The PDK used here is IHP SG13G2 with a modified .lib file: the timing, capacitance and power values were changed, while the .lef, .gds and wire RC files are unchanged. All results below are for the modified .lib, and differ from what the original PDK gives.

**src/rtl/addsub_arbiter.sv**
```systemverilog
// addsub_arbiter
// Two requesters share one WIDTH-bit add/subtract datapath. A round-robin
// arbiter grants one request at a time. A three-state FSM captures the
// operands, computes the result and holds the response until it is accepted.
//
// state | meaning
// ------+-----------------------------------------------------------
// IDLE  | arbitrate; winner's ready is high; capture on handshake
// EXEC  | compute the (WIDTH+1)-bit result from the captured operands
// RESP  | hold rsp_* stable until rsp_ready; count the completion
//
// Ports:
//   clk, rst                    clock, synchronous active-high reset
//   req0_valid/ready/x/y/s      requester 0 handshake, operands, op (1 = sub)
//   req1_valid/ready/x/y/s      requester 1 handshake, operands, op (1 = sub)
//   rsp_valid/ready             response handshake
//   rsp_id, rsp_result          owning requester, result (bit WIDTH = carry/borrow)
//   busy                        FSM not in IDLE
//   ops_done                    completed response handshakes (wraps)
module addsub_arbiter #(
  parameter int WIDTH = 4,
  parameter int CNT_W = 8
) (
  input  logic             clk,
  input  logic             rst,
  input  logic             req0_valid,
  output logic             req0_ready,
  input  logic [WIDTH-1:0] req0_x,
  input  logic [WIDTH-1:0] req0_y,
  input  logic             req0_s,
  input  logic             req1_valid,
  output logic             req1_ready,
  input  logic [WIDTH-1:0] req1_x,
  input  logic [WIDTH-1:0] req1_y,
  input  logic             req1_s,
  output logic             rsp_valid,
  input  logic             rsp_ready,
  output logic             rsp_id,
  output logic [WIDTH:0]   rsp_result,
  output logic             busy,
  output logic [CNT_W-1:0] ops_done
);

  typedef enum logic [1:0] {
    IDLE = 2'd0,
    EXEC = 2'd1,
    RESP = 2'd2
  } state_t;

  state_t           state;
  logic             last_grant;
  logic [WIDTH-1:0] cap_x;
  logic [WIDTH-1:0] cap_y;
  logic             cap_s;
  logic             cap_id;

  logic             grant0;
  logic             grant1;
  logic [WIDTH:0]   sum;
  logic [WIDTH:0]   diff;

  // On a tie the requester that was not granted last time wins; the two
  // terms are mutually exclusive because last_grant picks exactly one.
  assign grant0 = (state == IDLE) && req0_valid && (!req1_valid || last_grant);
  assign grant1 = (state == IDLE) && req1_valid && (!req0_valid || !last_grant);

  assign req0_ready = grant0;
  assign req1_ready = grant1;
  assign busy       = (state != IDLE);

  // Zero-extended operands: bit WIDTH of sum is the carry, of diff the borrow.
  assign sum  = {1'b0, cap_x} + {1'b0, cap_y};
  assign diff = {1'b0, cap_x} - {1'b0, cap_y};

  always_ff @(posedge clk) begin
    if (rst) begin
      state      <= IDLE;
      last_grant <= 1'b1;
      cap_x      <= '0;
      cap_y      <= '0;
      cap_s      <= 1'b0;
      cap_id     <= 1'b0;
      rsp_valid  <= 1'b0;
      rsp_id     <= 1'b0;
      rsp_result <= '0;
      ops_done   <= '0;
    end else begin
      case (state)
        IDLE: begin
          if (grant0 || grant1) begin
            cap_x      <= grant1 ? req1_x : req0_x;
            cap_y      <= grant1 ? req1_y : req0_y;
            cap_s      <= grant1 ? req1_s : req0_s;
            cap_id     <= grant1;
            last_grant <= grant1;
            state      <= EXEC;
          end
        end
        EXEC: begin
          rsp_result <= cap_s ? diff : sum;
          rsp_id     <= cap_id;
          rsp_valid  <= 1'b1;
          state      <= RESP;
        end
        RESP: begin
          if (rsp_ready) begin
            rsp_valid <= 1'b0;
            ops_done  <= ops_done + CNT_W'(1);
            state     <= IDLE;
          end
        end
        default: state <= IDLE;
      endcase
    end
  end

endmodule

```
**config.mk**
```make
export PLATFORM = ihp-sg13g2
export DESIGN_NAME = addsub_arbiter
export DESIGN_NICKNAME = d
export VERILOG_FILES = /design/src/rtl/addsub_arbiter.sv
export SDC_FILE = /design/constraint.sdc
export NUM_CORES = 1
export LEC_CHECK = 0
export BUFFER_PORTS_ARGS = -buffer_cell sg13g2_buf_2
export CORE_MARGIN = 25
export CORE_UTILIZATION = 35
export CTS_CLUSTER_DIAMETER = 150
export CTS_CLUSTER_SIZE = 5
export DETAILED_ROUTE_END_ITERATION = 8
export GPL_TIMING_DRIVEN = 1
export LIB_FILES = /design/modified/sg13g2_stdcell_typ_1p20V_25C.lib
export PLACE_DENSITY = 0.52
export SLEW_MARGIN = 20
export SYNTH_ARGS = -nofsm -noshare
export SYNTH_HDL_FRONTEND = slang
export SYNTH_SLANG_ARGS = --single-unit
```
**constraint.sdc**
```tcl
create_clock -name clk -period 1.5 [get_ports clk]
set_clock_uncertainty 0.15 [all_clocks]
set_input_delay 0.3 -clock clk [delete_from_list [all_inputs] [get_ports clk]]
set_output_delay 0.3 -clock clk [all_outputs]
set_load 0.05 [all_outputs]
```
**ihp-sg13g2_excerpts/config.mk**
```make
# Some lines of ihp-sg13g2/config.mk
# The design's config.mk overrides what is set with ?=.
export DONT_USE_CELLS += \
sg13g2_lgcp_1 \
sg13g2_sighold \
sg13g2_slgcp_1 \
sg13g2_dfrbp_2
export CORE_MARGIN ?= 17.5
export PLACE_DENSITY ?= 0.65
export MIN_ROUTING_LAYER    ?= Metal2
export MAX_ROUTING_LAYER    ?= Metal5
```
**ihp-sg13g2_excerpts/tech.lef**
```lef
# Some lines of ihp-sg13g2/lef/sg13g2_tech.lef
LAYER Metal2
  TYPE ROUTING ;
  DIRECTION VERTICAL ;
  PITCH 0.48 ;
  WIDTH 0.20 ;
END Metal2
LAYER Metal3
  TYPE ROUTING ;
  DIRECTION HORIZONTAL ;
  PITCH 0.42 ;
  WIDTH 0.20 ;
END Metal3
LAYER Metal4
  TYPE ROUTING ;
  DIRECTION VERTICAL ;
  PITCH 0.48 ;
  WIDTH 0.20 ;
END Metal4
LAYER Metal5
  TYPE ROUTING ;
  DIRECTION HORIZONTAL ;
  PITCH 0.42 ;
  WIDTH 0.20 ;
END Metal5
# Some lines of ihp-sg13g2/lef/sg13g2_stdcell.lef
SITE CoreSite
  CLASS CORE ;
  SIZE 0.48 BY 3.78 ;
END CoreSite
```
**ihp-sg13g2_excerpts/setRC.tcl**
```tcl
# Some lines of ihp-sg13g2/setRC.tcl
# kohm/um and pF/um, for estimates until the routed wires are extracted.
set_layer_rc -layer Metal2 -resistance 2.53519E-03 -capacitance 1.69121E-04
set_layer_rc -layer Metal3 -resistance 1.54329E-03 -capacitance 1.82832E-04
set_layer_rc -layer Metal4 -resistance 6.31424E-04 -capacitance 1.66454E-04
set_layer_rc -layer Metal5 -resistance 6.84051E-04 -capacitance 8.57431E-05
set_wire_rc -signal -resistance 2.07259E-03 -capacitance 1.73072E-04
set_wire_rc -clock -resistance 2.48603E-03 -capacitance 1.44812E-04
```
**ihp-sg13g2_excerpts/modified/cells.lib**
```liberty
/* modified .lib (not the original values) */
/* An excerpt, not the whole library; the values are the modified ones that the flow read. Cells:
   for some kinds of gate, the type with the most instances after synthesis of the first run. It
   also covers part of the worst setup path after layout of the first run. Some of that path's arcs
   have their delay table, with only the index points near the path's slews and loads. Further
   tables are examples, with their first few index points only. Everything else is left out. */
/* /design/modified/sg13g2_stdcell_typ_1p20V_25C.lib (modified) */
library (sg13g2_stdcell_typ_1p20V_25C) {
  delay_model : table_lookup;
  capacitive_load_unit (1,pf);
  leakage_power_unit : "1pW";
  time_unit : "1ns";
  voltage_unit : "1V";
  input_threshold_pct_fall : 50;
  input_threshold_pct_rise : 50;
  nom_voltage : 1.2;
  output_threshold_pct_fall : 50;
  output_threshold_pct_rise : 50;
  slew_lower_threshold_pct_fall : 20;
  slew_lower_threshold_pct_rise : 20;
  slew_upper_threshold_pct_fall : 80;
  slew_upper_threshold_pct_rise : 80;
  power_lut_template (POWER_7x7ds1) {
    variable_1 : input_transition_time;
    variable_2 : total_output_net_capacitance;
  }
  lu_table_template (TIMING_DELAY_7x7ds1) {
    variable_1 : input_net_transition;
    variable_2 : total_output_net_capacitance;
  }
  power_lut_template (passive_POWER_7x1ds1) {
    variable_1 : input_transition_time;
  }
  cell (sg13g2_a21oi_1) {
    area : 9.072;
    cell_leakage_power : 67.5414;
    pin (Y) {
      direction : "output";
      function : "!((A1*A2)+B1)";
      timing () {
        related_pin : "A1";
        timing_sense : negative_unate;
        timing_type : combinational;
        cell_rise (TIMING_DELAY_7x7ds1) {
          index_1 ("0.0186, 0.0966");
          index_2 ("0.001, 0.0234, 0.039");
          values ( \
            "0.0422192, 0.160833, 0.241862", \
            "0.065383, 0.190046, 0.271457" \
          );
        }
      }
    }
    pin (A1) {
      direction : "input";
      capacitance : 0.00226044;
    }
    pin (A2) {
      direction : "input";
      capacitance : 0.00228712;
    }
    pin (B1) {
      direction : "input";
      capacitance : 0.00215872;
    }
  }
  cell (sg13g2_and3_1) {
    area : 12.7008;
    cell_leakage_power : 86.5306;
    pin (X) {
      direction : "output";
      function : "(A*B*C)";
      timing () {
        related_pin : "A";
        timing_sense : positive_unate;
        timing_type : combinational;
        cell_rise (TIMING_DELAY_7x7ds1) {
          index_1 ("0.0186, 0.0966");
          index_2 ("0.001, 0.0234");
          values ( \
            "0.0503442, 0.0926845", \
            "0.068152, 0.110778" \
          );
        }
      }
    }
    pin (A) {
      direction : "input";
      capacitance : 0.00263715;
    }
    pin (B) {
      direction : "input";
      capacitance : 0.00261499;
    }
    pin (C) {
      direction : "input";
      capacitance : 0.00262338;
    }
  }
  cell (sg13g2_buf_1) {
    area : 7.2576;
    cell_leakage_power : 46.3331;
    pin (X) {
      direction : "output";
      function : "A";
    }
    pin (A) {
      direction : "input";
      capacitance : 0.00235393;
    }
  }
  cell (sg13g2_buf_2) {
    area : 9.072;
    pin (X) {
      direction : "output";
      function : "A";
      timing () {
        related_pin : "A";
        timing_sense : positive_unate;
        timing_type : combinational;
        cell_rise (TIMING_DELAY_7x7ds1) {
          index_1 ("0.0186, 0.0966");
          index_2 ("0.0468, 0.078");
          values ( \
            "0.0681491, 0.0917822", \
            "0.0889504, 0.112558" \
          );
        }
        cell_fall (TIMING_DELAY_7x7ds1) {
          index_1 ("0.0186, 0.0966, 0.174");
          index_2 ("0.001, 0.0468");
          values ( \
            "0.0329658, 0.0661867", \
            "0.0525575, 0.0864805", \
            "0.0654383, 0.10039" \
          );
        }
      }
    }
    pin (A) {
      direction : "input";
      capacitance : 0.00272403;
    }
  }
  cell (sg13g2_dfrbpq_1) {
    area : 48.9888;
    cell_leakage_power : 418.623;
    pin (Q) {
      direction : "output";
      function : "IQ";
      timing () {
        related_pin : "CLK";
        timing_sense : non_unate;
        timing_type : rising_edge;
        cell_rise (TIMING_DELAY_7x7ds1) {
          index_1 ("0.0186, 0.0966");
          index_2 ("0.001, 0.0234");
          values ( \
            "0.078156, 0.110778", \
            "0.0969415, 0.129851" \
          );
        }
      }
    }
    pin (CLK) {
      direction : "input";
      capacitance : 0.00216035;
      internal_power () {
        rise_power (passive_POWER_7x1ds1) {
          index_1 ("0.0186, 0.0966, 0.174");
          values ( \
            "0.0162388, 0.0156709, 0.0157097" \
          );
        }
      }
    }
    pin (D) {
      direction : "input";
      capacitance : 0.0011073;
    }
    pin (RESET_B) {
      direction : "input";
      capacitance : 0.00396759;
    }
    ff (IQ,IQN) {
      clear : "RESET_B'";
      clocked_on : "CLK";
      next_state : "D";
    }
  }
  cell (sg13g2_inv_1) {
    area : 5.4432;
    cell_leakage_power : 27.7214;
    pin (Y) {
      direction : "output";
      function : "!(A)";
      timing () {
        related_pin : "A";
        timing_sense : negative_unate;
        timing_type : combinational;
        cell_rise (TIMING_DELAY_7x7ds1) {
          index_1 ("0.0966, 0.174, 0.3294");
          index_2 ("0.001, 0.0234");
          values ( \
            "0.0354517, 0.113367", \
            "0.0440188, 0.143317", \
            "0.0546905, 0.189647" \
          );
        }
      }
    }
    pin (A) {
      direction : "input";
      capacitance : 0.00243733;
    }
  }
  cell (sg13g2_mux2_1) {
    area : 18.144;
    cell_leakage_power : 133.023;
    pin (X) {
      direction : "output";
      function : "(!S*A0)+(S*A1)";
      timing () {
        related_pin : "A0";
        timing_sense : positive_unate;
        timing_type : combinational;
        cell_rise (TIMING_DELAY_7x7ds1) {
          index_1 ("0.0186, 0.0966");
          index_2 ("0.001, 0.0234, 0.039");
          values ( \
            "0.074652, 0.141382, 0.183326", \
            "0.108209, 0.175254, 0.217289" \
          );
        }
      }
      internal_power () {
        related_pin : "S";
        rise_power (POWER_7x7ds1) {
          index_1 ("0.0186, 0.0966, 0.174");
          index_2 ("0.001, 0.0234");
          values ( \
            "0.0162474, 0.0169287", \
            "0.0160839, 0.0167306", \
            "0.0160281, 0.0165481" \
          );
        }
      }
    }
    pin (A0) {
      direction : "input";
      capacitance : 0.00316983;
    }
    pin (A1) {
      direction : "input";
      capacitance : 0.00328846;
    }
    pin (S) {
      direction : "input";
      capacitance : 0.00575735;
    }
  }
  cell (sg13g2_nand2_1) {
    area : 7.2576;
    cell_leakage_power : 38.9979;
    pin (Y) {
      direction : "output";
      function : "!(A*B)";
    }
    pin (A) {
      direction : "input";
      capacitance : 0.00279935;
    }
    pin (B) {
      direction : "input";
      capacitance : 0.00288878;
    }
  }
  cell (sg13g2_nand2b_1) {
    area : 9.072;
    pin (Y) {
      direction : "output";
      function : "!(!A_N*B)";
      timing () {
        related_pin : "B";
        timing_sense : negative_unate;
        timing_type : combinational;
        cell_rise (TIMING_DELAY_7x7ds1) {
          index_1 ("0.0186, 0.0966");
          index_2 ("0.001, 0.0234");
          values ( \
            "0.0185713, 0.0642459", \
            "0.0371608, 0.0950179" \
          );
        }
      }
    }
    pin (A_N) {
      direction : "input";
      capacitance : 0.00217491;
    }
    pin (B) {
      direction : "input";
      capacitance : 0.00293461;
    }
  }
  cell (sg13g2_nand3_1) {
    area : 9.072;
    pin (Y) {
      direction : "output";
      function : "!(A*B*C)";
      timing () {
        related_pin : "C";
        timing_sense : negative_unate;
        timing_type : combinational;
        cell_fall (TIMING_DELAY_7x7ds1) {
          index_1 ("0.0186, 0.0966");
          index_2 ("0.0234, 0.039");
          values ( \
            "0.136684, 0.202665", \
            "0.158872, 0.225206" \
          );
        }
      }
    }
    pin (A) {
      direction : "input";
      capacitance : 0.00279338;
    }
    pin (B) {
      direction : "input";
      capacitance : 0.00291921;
    }
    pin (C) {
      direction : "input";
      capacitance : 0.00288979;
    }
  }
  cell (sg13g2_nor2_1) {
    area : 7.2576;
    cell_leakage_power : 60.5342;
    pin (Y) {
      direction : "output";
      function : "!(A+B)";
      timing () {
        related_pin : "A";
        timing_sense : negative_unate;
        timing_type : combinational;
        cell_rise (TIMING_DELAY_7x7ds1) {
          index_1 ("0.0186, 0.0966");
          index_2 ("0.001, 0.0234");
          values ( \
            "0.0360752, 0.148709", \
            "0.0564251, 0.175474" \
          );
        }
      }
      internal_power () {
        related_pin : "B";
        rise_power (POWER_7x7ds1) {
          index_1 ("0.0186, 0.0966");
          index_2 ("0.001, 0.0234");
          values ( \
            "0.00249055, 0.00295639", \
            "0.00239755, 0.00267397" \
          );
        }
      }
    }
    pin (A) {
      direction : "input";
      capacitance : 0.00294946;
    }
    pin (B) {
      direction : "input";
      capacitance : 0.00283149;
    }
  }
  cell (sg13g2_o21ai_1) {
    area : 9.072;
    cell_leakage_power : 50.656;
    pin (Y) {
      direction : "output";
      function : "!((A1+A2)*B1)";
      timing () {
        related_pin : "A1";
        timing_sense : negative_unate;
        timing_type : combinational;
        cell_rise (TIMING_DELAY_7x7ds1) {
          index_1 ("0.0186, 0.0966");
          index_2 ("0.001, 0.0234");
          values ( \
            "0.0427786, 0.143121", \
            "0.0610229, 0.16386" \
          );
        }
      }
    }
    pin (A1) {
      direction : "input";
      capacitance : 0.00269724;
    }
    pin (A2) {
      direction : "input";
      capacitance : 0.00267248;
    }
    pin (B1) {
      direction : "input";
      capacitance : 0.0025677;
    }
  }
  cell (sg13g2_or3_1) {
    area : 12.7008;
    cell_leakage_power : 56.0846;
    pin (X) {
      direction : "output";
      function : "(A+B+C)";
      timing () {
        related_pin : "A";
        timing_sense : positive_unate;
        timing_type : combinational;
        cell_rise (TIMING_DELAY_7x7ds1) {
          index_1 ("0.0186, 0.0966, 0.174");
          index_2 ("0.001, 0.0234, 0.039");
          values ( \
            "0.0393794, 0.0806402, 0.107303", \
            "0.0643196, 0.105821, 0.13246", \
            "0.0812758, 0.123443, 0.150059" \
          );
        }
      }
    }
    pin (A) {
      direction : "input";
      capacitance : 0.00197161;
    }
    pin (B) {
      direction : "input";
      capacitance : 0.001921;
    }
    pin (C) {
      direction : "input";
      capacitance : 0.00182634;
    }
  }
  cell (sg13g2_tiehi) {
    area : 7.2576;
    cell_leakage_power : 28.4524;
    pin (L_HI) {
      direction : "output";
      function : "1";
    }
  }
  cell (sg13g2_xnor2_1) {
    area : 14.5152;
    cell_leakage_power : 122.703;
    pin (Y) {
      direction : "output";
      function : "!(A^B)";
      timing () {
        related_pin : "A";
        timing_sense : non_unate;
        timing_type : combinational;
        cell_rise (TIMING_DELAY_7x7ds1) {
          index_1 ("0.0186, 0.0966");
          index_2 ("0.001, 0.0234, 0.039");
          values ( \
            "0.0293739, 0.100664, 0.149227", \
            "0.0442464, 0.118035, 0.166795" \
          );
        }
      }
    }
    pin (A) {
      direction : "input";
      capacitance : 0.00432878;
    }
    pin (B) {
      direction : "input";
      capacitance : 0.003918;
    }
  }
}
```
(results with the modified .lib)
The excerpt's cells in the synthesized netlist of the first run
instances and area
  library cell      count  area of all instances (sq um)
  nor2_1            33     239.5
  dfrbpq_1          28     1371.7
  nand2_1           16     116.1
  xnor2_1           9      130.6
  mux2_1            8      145.2
  a21oi_1           8      72.6
  inv_1             8      43.5
  nand3_1           7      63.5
  o21ai_1           6      54.4
  nand2b_1          5      45.4
  buf_1             5      36.3
  and3_1            1      12.7
  or3_1             1      12.7
  buf_2             1      9.1
  tiehi             1      7.3
  other types (12)  39     449.9
  all cells         176    2810.5

Cell delays on the worst setup path of the routed design of the first run
Loads are pin plus wire capacitance. Wire resistance can move a delay away from a plain table lookup.

start of the path
  path type = input to output
  input arrival = 0.3000 ns

arcs
  library cell  timing arc  edge in and out  wire delay to the input (ns)  input slew (ns)  fanout  load (pF)  arc delay (ns)  arrival at the output (ns)
  buf_2         A to X      fall to fall     0.0000                        0.0001           3       0.0114     0.0358          0.3358
  nand2b_1      B to Y      fall to rise     0.0001                        0.0158           1       0.0038     0.0236          0.3596
  nand3_1       C to Y      rise to fall     0.0000                        0.0203           5       0.0292     0.1612          0.5208
  inv_1         A to Y      fall to rise     0.0001                        0.1810           3       0.0105     0.0871          0.6080
  buf_2         A to X      rise to rise     0.0001                        0.0695           1       0.0534     0.0861          0.6942

end of the path
  data arrival time = 0.6952 ns
  required time = 1.0500 ns
  path slack = 0.3548 ns

(results with the modified .lib)
==> summary.txt, run 1 <==
Worst-Margin Slew -> 0.2478 ns
Critical path, cell by cell -> buf_2 -> nand2b_1 -> nand3_1 -> inv_1 -> buf_2
Critical path capture point type -> output port
Share of layout cells above drive strength 1 -> 0.2063
Diodes inserted -> 0
Worst setup path endpoint -> req0_ready
Cells after DPL -> 247
Postcts setup bufs -> 0
FP Rows -> 23
Num tapcells -> 0
Metal3 wire len -> 2485 um
Flops & latches, synth -> 28
All-Layer GR Usage -> 0.03835
Maximum vdd drop -> 4423 uV
Count of cell types in the netlist -> 27
Clk root buf -> buf_4
RSZ-0062 raised after global routing -> no
Drt via density -> 4.944
Synthesized area -> 2811 sq um
Final min period -> 1.145 ns
Largest net degree at the start of global routing -> 9
1st-pass router iterations -> 4
Setup TNS Final -> 0 ns
DIE AREA -> 19,490 sq um
Type of the worst min-delay path -> flip-flop to flip-flop
CP max FO -> 5
PostCTS Resize Cnt -> 0
I/O pins -> 41
Final Non-Filler Cells -> 252
Clock Pin Slew Worst Setup and Hold Paths -> 0.02 ns
Antenna Nets Post-Route -> 0
Largest cells by area after synthesis -> dfrbpq_1 (49%), nor2_1 (8.5%), mux2_1 (5.2%)
H-Tree Depth -> 2
CP startpoint -> req1_valid
Vias -> 1,246
Routed len/inst -> 21.29 um
Worst-Skew Late Latency -> 0.10 ns
Yosys warning total -> 1
RR Endpoint -> cap_x[0]
Lkg Pwr -> 138.5 nW
Initial Util -> 0.3640
GR Overflow Total -> 0
Reg2reg setup slack -> 0.56 ns
Power per Cell Area -> 667.6 nW/um^2
Die Wd -> 139.6 um
Post-route clock period utilization -> 0.7634
Metal4 wire length -> 1 um
DRC -> 0
Num Clock Sinks -> 28
Post-synth top area share -> 0.4881
Crit path DAT -> 0.70 ns
Max-slew headroom -> 0.9012
Layout Utilization -> 0.4494
Global-route wire length before repair -> 8294 um
Post-Synthesis Cells -> 176
DRT Metal2 WL -> 2878 um
Top cell type by total area after synthesis -> dfrbpq_1
Final Net Count -> 277
Final setup vio count -> 0
Synth Flop Type -> dfrbpq_1
Most used cell, CP -> buf_2
Number of global-route vias before repair -> 1,359
Reg-to-Reg Start -> state[0]
Post-CTS Hold Buffers -> 0
Slowest CP cell -> nand3_1
Req. time, crit path -> 1.05 ns
Core area -> 7720 sq um
Fmax -> 873.2 MHz
Max-fanout violation count -> 0
RD Place Congestion -> 0.5026
Final hold vios -> 0
Reg2reg path depth -> 6
Total routed wirelength -> 5365 um
Slowest stage delay, CP -> 0.16 ns
Layout Area Growth over Synthesis -> 23.43%
Status -> complete, no violations
Fill count -> 511
Avg Cell Area, Syn -> 15.97 sq um
Detailed Place HPWL -> 4331 um
Max Cap Viol -> 0
Seq/Total Area, Yosys -> 0.4881
Port bufs -> 40
Initial antenna violation count -> 0
CTS Buf Count -> 5
Initial DRC count -> 46
Commonest cells post-synth -> nor2_1 (33), dfrbpq_1 (28), nand2_1 (16), nor3_1 (13)
Crit Path Category -> input port to output port
Clock Path Buffers -> 2
CP startpoint kind -> input port
Slew Viols, Final -> 0
Most numerous cell in the Yosys netlist -> nor2_1
Uppermost routed layer -> Metal4
Hold slack -> 0.008398 ns
Die height -> 139.6 um
CTS tree -> done
[critical path: cells and delay by family]
family / cells / cell delay, ns
simple gates: 2 / 0.18
buf+inv: 3 / 0.22
[routing by layer]
metal   vias up  GRT usage
Metal1      725          -
Metal2      519    0.08942
Metal3        2    0.06638
Metal4        0          0
Metal5        -          0
[worst min-delay path by stage]
stage / slack, ns / from / end / cells after the start
final: 0.008 / rsp_result[1] / rsp_result[1] / 2
after global routing: 0.02 / rsp_result[3] / rsp_result[3] / 2
after CTS: 0.01 / rsp_result[2] / rsp_result[2] / 2
after detailed placement: 0.007 / rsp_result[2] / rsp_result[2] / 2
after global placement: 0.006 / rsp_result[2] / rsp_result[2] / 2
after floorplan: -0.002 / cap_id / rsp_id / 2
[report_power, final]
part           internal, W  total, W  switching, W
Clock             0.000151  0.000294      0.000143
Combinational     0.000204  0.000392      0.000187
Sequential         0.00160   0.00163     0.0000326
[cell usage in the layout (no fill, tap or decap), types with 6 or more instances in the layout]
| cell type | count |
|---|---|
| buf_2 | 40 |
| nor2_1 | 33 |
| dfrbpq_1 | 28 |
| tiehi | 28 |
| nand2_1 | 16 |
| nor3_1 | 13 |
| buf_1 | 10 |
| xor2_1 | 9 |
| xnor2_1 | 9 |
| inv_1 | 8 |
| a21oi_1 | 8 |
| mux2_1 | 8 |
| nand3_1 | 7 |
| o21ai_1 | 6 |
[logic make-up after synthesis]
group                     count (synthesis)  synth area share
AOI/OAI and AO/OA                        17           0.05938
muxes                                     8           0.05165
xor gates and xnor gates                 18           0.09296
buffers and inverters                    14           0.03163
other                                     1          0.002582
DFF                                      28            0.4881
and+or+nand+nor                          90            0.2737
[per-stage QoR]
step | setup WS (ns) | power [W] | area [sq um]
floorplan | 0.4950 | 0.001936 | 3006
global placement | 0.3821 | 0.002035 | 3397
detailed placement | 0.3437 | 0.002037 | 3397
CTS | 0.3469 | 0.002338 | 3469
global route | 0.2925 | 0.002406 | 3469
finish | 0.3548 | 0.002316 | 3469
[state kept, by name, summed over array words and instances (netlist names)]
signal,flops
ops_done,8
rsp_result,5
cap_x,4
cap_y,4
state,2
cap_id,1
cap_s,1
last_grant,1
rsp_id,1
rsp_valid,1
[cell type report]
type | count | area [sq um] | area share
Sequential cell | 28 | 1372 | 0.3954
Timing Repair Buffer | 50 | 435.5 | 0.1255
Tie cell | 28 | 203.2 | 0.05858
Clock buffer | 5 | 72.58 | 0.02092
Multi-Input combinational cell | 133 | 1343 | 0.3870
Inverter | 8 | 43.55 | 0.01255
Power figures use the tool's default switching activity.
==> run 2, diff against run 1 <==
clock period = 1.1 ns   (was 1.5 ns; I/O delays follow)
(results with the modified .lib)
==> run 2 against run 1 <==
Worst hold slack is essentially flat. First-iteration DRC count fell by 43%. Global-route usage hardly changed. Worst setup slack got worse by 0.16 ns. Critical endpoint is now req1_ready. Largest cell class unchanged. Highest routed layer unchanged.
==> summary.txt, run 2 (synthesis gave the netlist of run 1 again) <==
Max-fanout violation count -> 0
Clk root buf -> buf_4
H-Tree Depth -> 2
CP startpoint kind -> flip-flop
Total routed wirelength -> 5310 um
Final instance area -> 3491 sq um
Fmax -> 1099 MHz
Worst-Margin Slew -> 0.1609 ns
GR Overflow Total -> 0
Commonest non-fill, non-tap cell in the layout -> buf_2
Postcts setup bufs -> 0
Power per Cell Area -> 905.4 nW/um^2
Largest registers -> ops_done (8), rsp_result (5)
Critical path capture point type -> output port
Post-CTS Hold Buffers -> 0
Initial DRC count -> 26
CTS tree -> done
Status -> complete, no violations
Slew Viols, Final -> 0
Layout Utilization -> 0.4522
Post-route clock period utilization -> 0.8274
Uppermost routed layer -> Metal4
Layout Area Growth over Synthesis -> 24.21%
Diodes inserted -> 0
Num tapcells -> 0
Pre-CTS setup slack -> 0.1237 ns
Number of global-route vias before repair -> 1,383
Max reg flops -> 8
Port bufs -> 40
Final Worst Setup Slack -> 0.1899 ns
Initial antenna violation count -> 0
Clock Pin Slew Worst Setup and Hold Paths -> 0.02 ns
Core area -> 7720 sq um
Maximum vdd drop -> 11,680 uV
CTS Buf Count -> 5
Commonest non-fill, non-tap cells in the layout -> buf_2 (40), nor2_1 (33), dfrbpq_1 (28), tiehi (28), nand2_1 (16)
DIE AREA -> 19,490 sq um
DRC -> 0
Largest register by flop count -> ops_done
Setup TNS Final -> 0 ns
Reg2reg setup slack -> 0.23 ns
Cell Area, Placed -> 3418 sq um
Lkg Pwr -> 139.2 nW
Crit path DAT -> 0.54 ns
Final setup vio count -> 0
DRT Metal2 WL -> 2670 um
Share of layout cells above drive strength 1 -> 0.2039
Largest net degree at the start of global routing -> 9
Final Net Count -> 280
1st-pass router iterations -> 4
RSZ-0062 raised after global routing -> no
Initial Util -> 0.3640
Detailed Place HPWL -> 4399 um
Global-route wire length before repair -> 8402 um
Worst-Skew Late Latency -> 0.10 ns
All-Layer GR Usage -> 0.03845
I/O pins -> 41
Fill count -> 503
Final hold vios -> 0
CP max FO -> 7
Routed len/inst -> 20.82 um
Num Clock Sinks -> 28
Max-slew headroom -> 0.9358
Final min period -> 0.9101 ns
RD Place Congestion -> 0.4962
Metal3 wire len -> 2606 um
Vias -> 1,280
FP Rows -> 23
Die height -> 139.6 um
Type of the worst min-delay path -> flip-flop to flip-flop
Req. time, crit path -> 0.73 ns
Antenna Nets Post-Route -> 0
Die Wd -> 139.6 um
Max Cap Viol -> 0
Metal4 wire length -> 32 um
Drt via density -> 5.020
Clock Path Buffers -> 2
PostCTS Resize Cnt -> 0
Crit Path Category -> flip-flop to output port
[run 2: worst max-delay path, cell delays in order, from the launching register on]
cell,delay [ns]
dfrbpq_1,0.12
nor2_2,0.08
nand3_1,0.08
inv_1,0.08
buf_2,0.09
[run 2: metal layers]
layer   vias to the layer above  track usage
Metal4                        0    0.0007022
Metal5                        -            0
Metal3                        8      0.07143
Metal1                      731            -
Metal2                      541      0.08263
[run 2: path summary, 6_finish.rpt]
path,cells past startpoint,end,from
worst min register to register,2,rsp_result[3],rsp_result[3]
worst max register to register,8,rsp_result[4],cap_s
worst min-delay path,2,rsp_result[3],rsp_result[3]
worst max-delay path,4,req1_ready,state[0]
[run 2: layout make-up]
type	instances	area, sq um	area share
Multi-Input combinational cell	133	1343	0.3846
Sequential cell	28	1372	0.3929
Tie cell	28	203.2	0.05821
Timing Repair Buffer	53	457.2	0.1310
Inverter	8	43.55	0.01247
Clock buffer	5	72.58	0.02079
[run 2: power by group]
group          switching (W)  internal [W]  total [W]
combinational       0.000256      0.000283   0.000539
clock               0.000190      0.000206   0.000396
sequential         0.0000463       0.00218    0.00223
[run 2: per-stage QoR]
stage,hold slack (ns),std cells,power [W]
after detailed placement,0.008081,250,0.002787
after global placement,0.006078,250,0.002785
after CTS,0.01184,255,0.003190
after global routing,0.02060,255,0.003288
final,0.008254,255,0.003161
after floorplan,-0.001887,203,0.002640
==> run 3, diff against run 2 <==
clock period = 0.85 ns   (was 1.1 ns; I/O delays follow)
(results with the modified .lib)
==> run 3 against run 2 <==
Die area unchanged. Routed wire length increased by 7.6%. Largest cell class unchanged. Final area increased by 7.4%. Worst setup slack got worse by 0.17 ns. Sequential power increased by 30%. Global-route usage increased by 0.23 points. Power increased by 36%. Combinational power increased by 52%. Clock power increased by 47%. Sequential cell count unchanged. Via count increased by 6.9%.
==> summary.txt, run 3 (synthesis gave the netlist of run 1 again) <==
Status -> complete, no violations
Max-fanout violation count -> 0
Largest register by flop count -> ops_done
Design Power -> 0.004292 W
Clk root buf -> buf_4
Routed len/inst -> 20.41 um
CTS Buf Count -> 5
Final setup vio count -> 0
Total routed wirelength -> 5716 um
Buffers & Inverters on Critical Path -> 1
Metal3 wire len -> 2588 um
Final Non-Filler Cells -> 280
Max-slew headroom -> 0.9446
Sequential cell area -> 1383 sq um
Final min period -> 0.8267 ns
Number of global-route vias before repair -> 1,455
Worst-Margin Slew -> 0.1390 ns
Vias -> 1,368
Largest net degree at the start of global routing -> 9
Die height -> 139.6 um
RD Place Congestion -> 0.4940
Fmax -> 1210 MHz
Core area -> 7720 sq um
Drt via density -> 4.886
Lkg Pwr -> 134.2 nW
Cells after DPL -> 261
Power per Cell Area -> 1144 nW/um^2
Max Cap Viol -> 0
Layout Area Growth over Synthesis -> 33.44%
Commonest non-fill, non-tap cell in the layout -> buf_2
Reg2reg setup slack -> 0.02 ns
Most used cell, CP -> o21ai_1
H-Tree Depth -> 2
Type of the worst min-delay path -> flip-flop to flip-flop
Largest registers -> ops_done (8), rsp_result (5)
Detailed Place HPWL -> 4518 um
DRT Metal2 WL -> 3065 um
Max reg flops -> 8
CP delay by family, top -> compound AO/OA/AOI/OAI gates
CP startpoint kind -> flip-flop
Num tapcells -> 0
Pre-CTS setup slack -> -0.03060 ns
Die Wd -> 139.6 um
RSZ-0062 raised after global routing -> yes
DIE AREA -> 19,490 sq um
Port bufs -> 40
Critical path, cell by cell -> o21ai_1 -> nand3_1 -> o21ai_1 -> a21oi_2 -> a221oi_1 -> inv_1 -> nor3_2
Slowest stage delay, CP -> 0.13 ns
I/O pins -> 41
1st-pass router iterations -> 4
Crit path DAT -> 0.72 ns
Area of the multi-input gates -> 1352 sq um
Slew Viols, Final -> 0
FP Rows -> 23
Final Worst Setup Slack -> 0.02333 ns
Num Clock Sinks -> 28
CP max FO -> 6
Antenna Nets Post-Route -> 0
Post-route clock period utilization -> 0.9726
Req. time, crit path -> 0.74 ns
Maximum vdd drop -> 7644 uV
Metal4 wire length -> 61 um
Initial antenna violation count -> 0
Clock Path Buffers -> 2
All-Layer GR Usage -> 0.04075
Share of layout cells above drive strength 1 -> 0.2393
Initial DRC count -> 54
DRC -> 0
Slowest CP cell -> a221oi_1
CTS tree -> done
GR Overflow Total -> 0
Fill count -> 477
Final Net Count -> 302
Clock Pin Slew Worst Setup and Hold Paths -> 0.03 ns
Crit Path Category -> flip-flop to flip-flop
Initial Util -> 0.3640
Global-route wire length before repair -> 8877 um
Worst-Skew Late Latency -> 0.10 ns
Critical path capture point type -> flip-flop
Commonest non-fill, non-tap cells in the layout -> buf_2 (40), buf_1 (33), nor2_1 (32)
Final hold vios -> 0
Diodes inserted -> 0
-- run 3: changes by cell type in the layout (fill, tap and decap cells not counted), sizes merged --
cell  previous run  this run
buf             58        83
-- run 3: area by class of cell --
cell class / instances / area share
flip-flops and latches: 28 / 0.3686
multi-input cells: 133 / 0.3604
repair buffers: 75 / 0.1790
tie cells: 28 / 0.05418
clock buffers: 8 / 0.02516
inverters: 8 / 0.01258
-- run 3: layer usage --
metal	share of wire	vias up	track usage
Metal5	0	-	0
Metal4	0.011	0	0
Metal3	0.45	12	0.07179
Metal2	0.54	576	0.09340
Metal1	-	780	-
-- run 3: worst register-to-register path: stages (launching register included) --
cell      delay (ns)
dfrbpq_2        0.10
o21ai_1         0.06
nand3_1         0.06
o21ai_1         0.08
a21oi_2         0.08
a221oi_1        0.13
inv_1           0.05
nor3_2          0.05
-- run 3: worst paths after layout --
path / from / endpoint / depth (start not counted)
hold reg to reg: rsp_result[2] / rsp_result[2] / 2
hold / removal: rsp_result[2] / rsp_result[2] / 2
setup / recovery: cap_y[1] / rsp_result[4] / 7
setup reg to reg: cap_y[1] / rsp_result[4] / 7
-- run 3: report_power, final --
| part | internal [W] | switching, W |
|---|---|---|
| logic | 0.000453 | 0.000368 |
| clock network | 0.000315 | 0.000269 |
| registers | 0.00283 | 0.0000564 |
-- run 3: timing repair --
item	4_1_cts	5_1_grt
endpoints found under the setup margin	3	4
pin swaps	3	9
resized for setup	5	9
setup buffers	4	7
hold buffers	0	0
-- run 3: per-stage QoR --
step / hold slack, ns / util / instance area (sq um) / TNS (ns)
floorplan: -0.001887 / - / 3008 / 0
global placement: 0.005842 / 0.4573 / 3531 / -0.04879
detailed placement: 0.006200 / 0.4573 / 3531 / -0.05246
CTS: 0.009254 / 0.4754 / 3671 / 0
global route: 0.01049 / 0.4858 / 3750 / -0.06791
finish: 0.007746 / 0.4858 / 3750 / 0
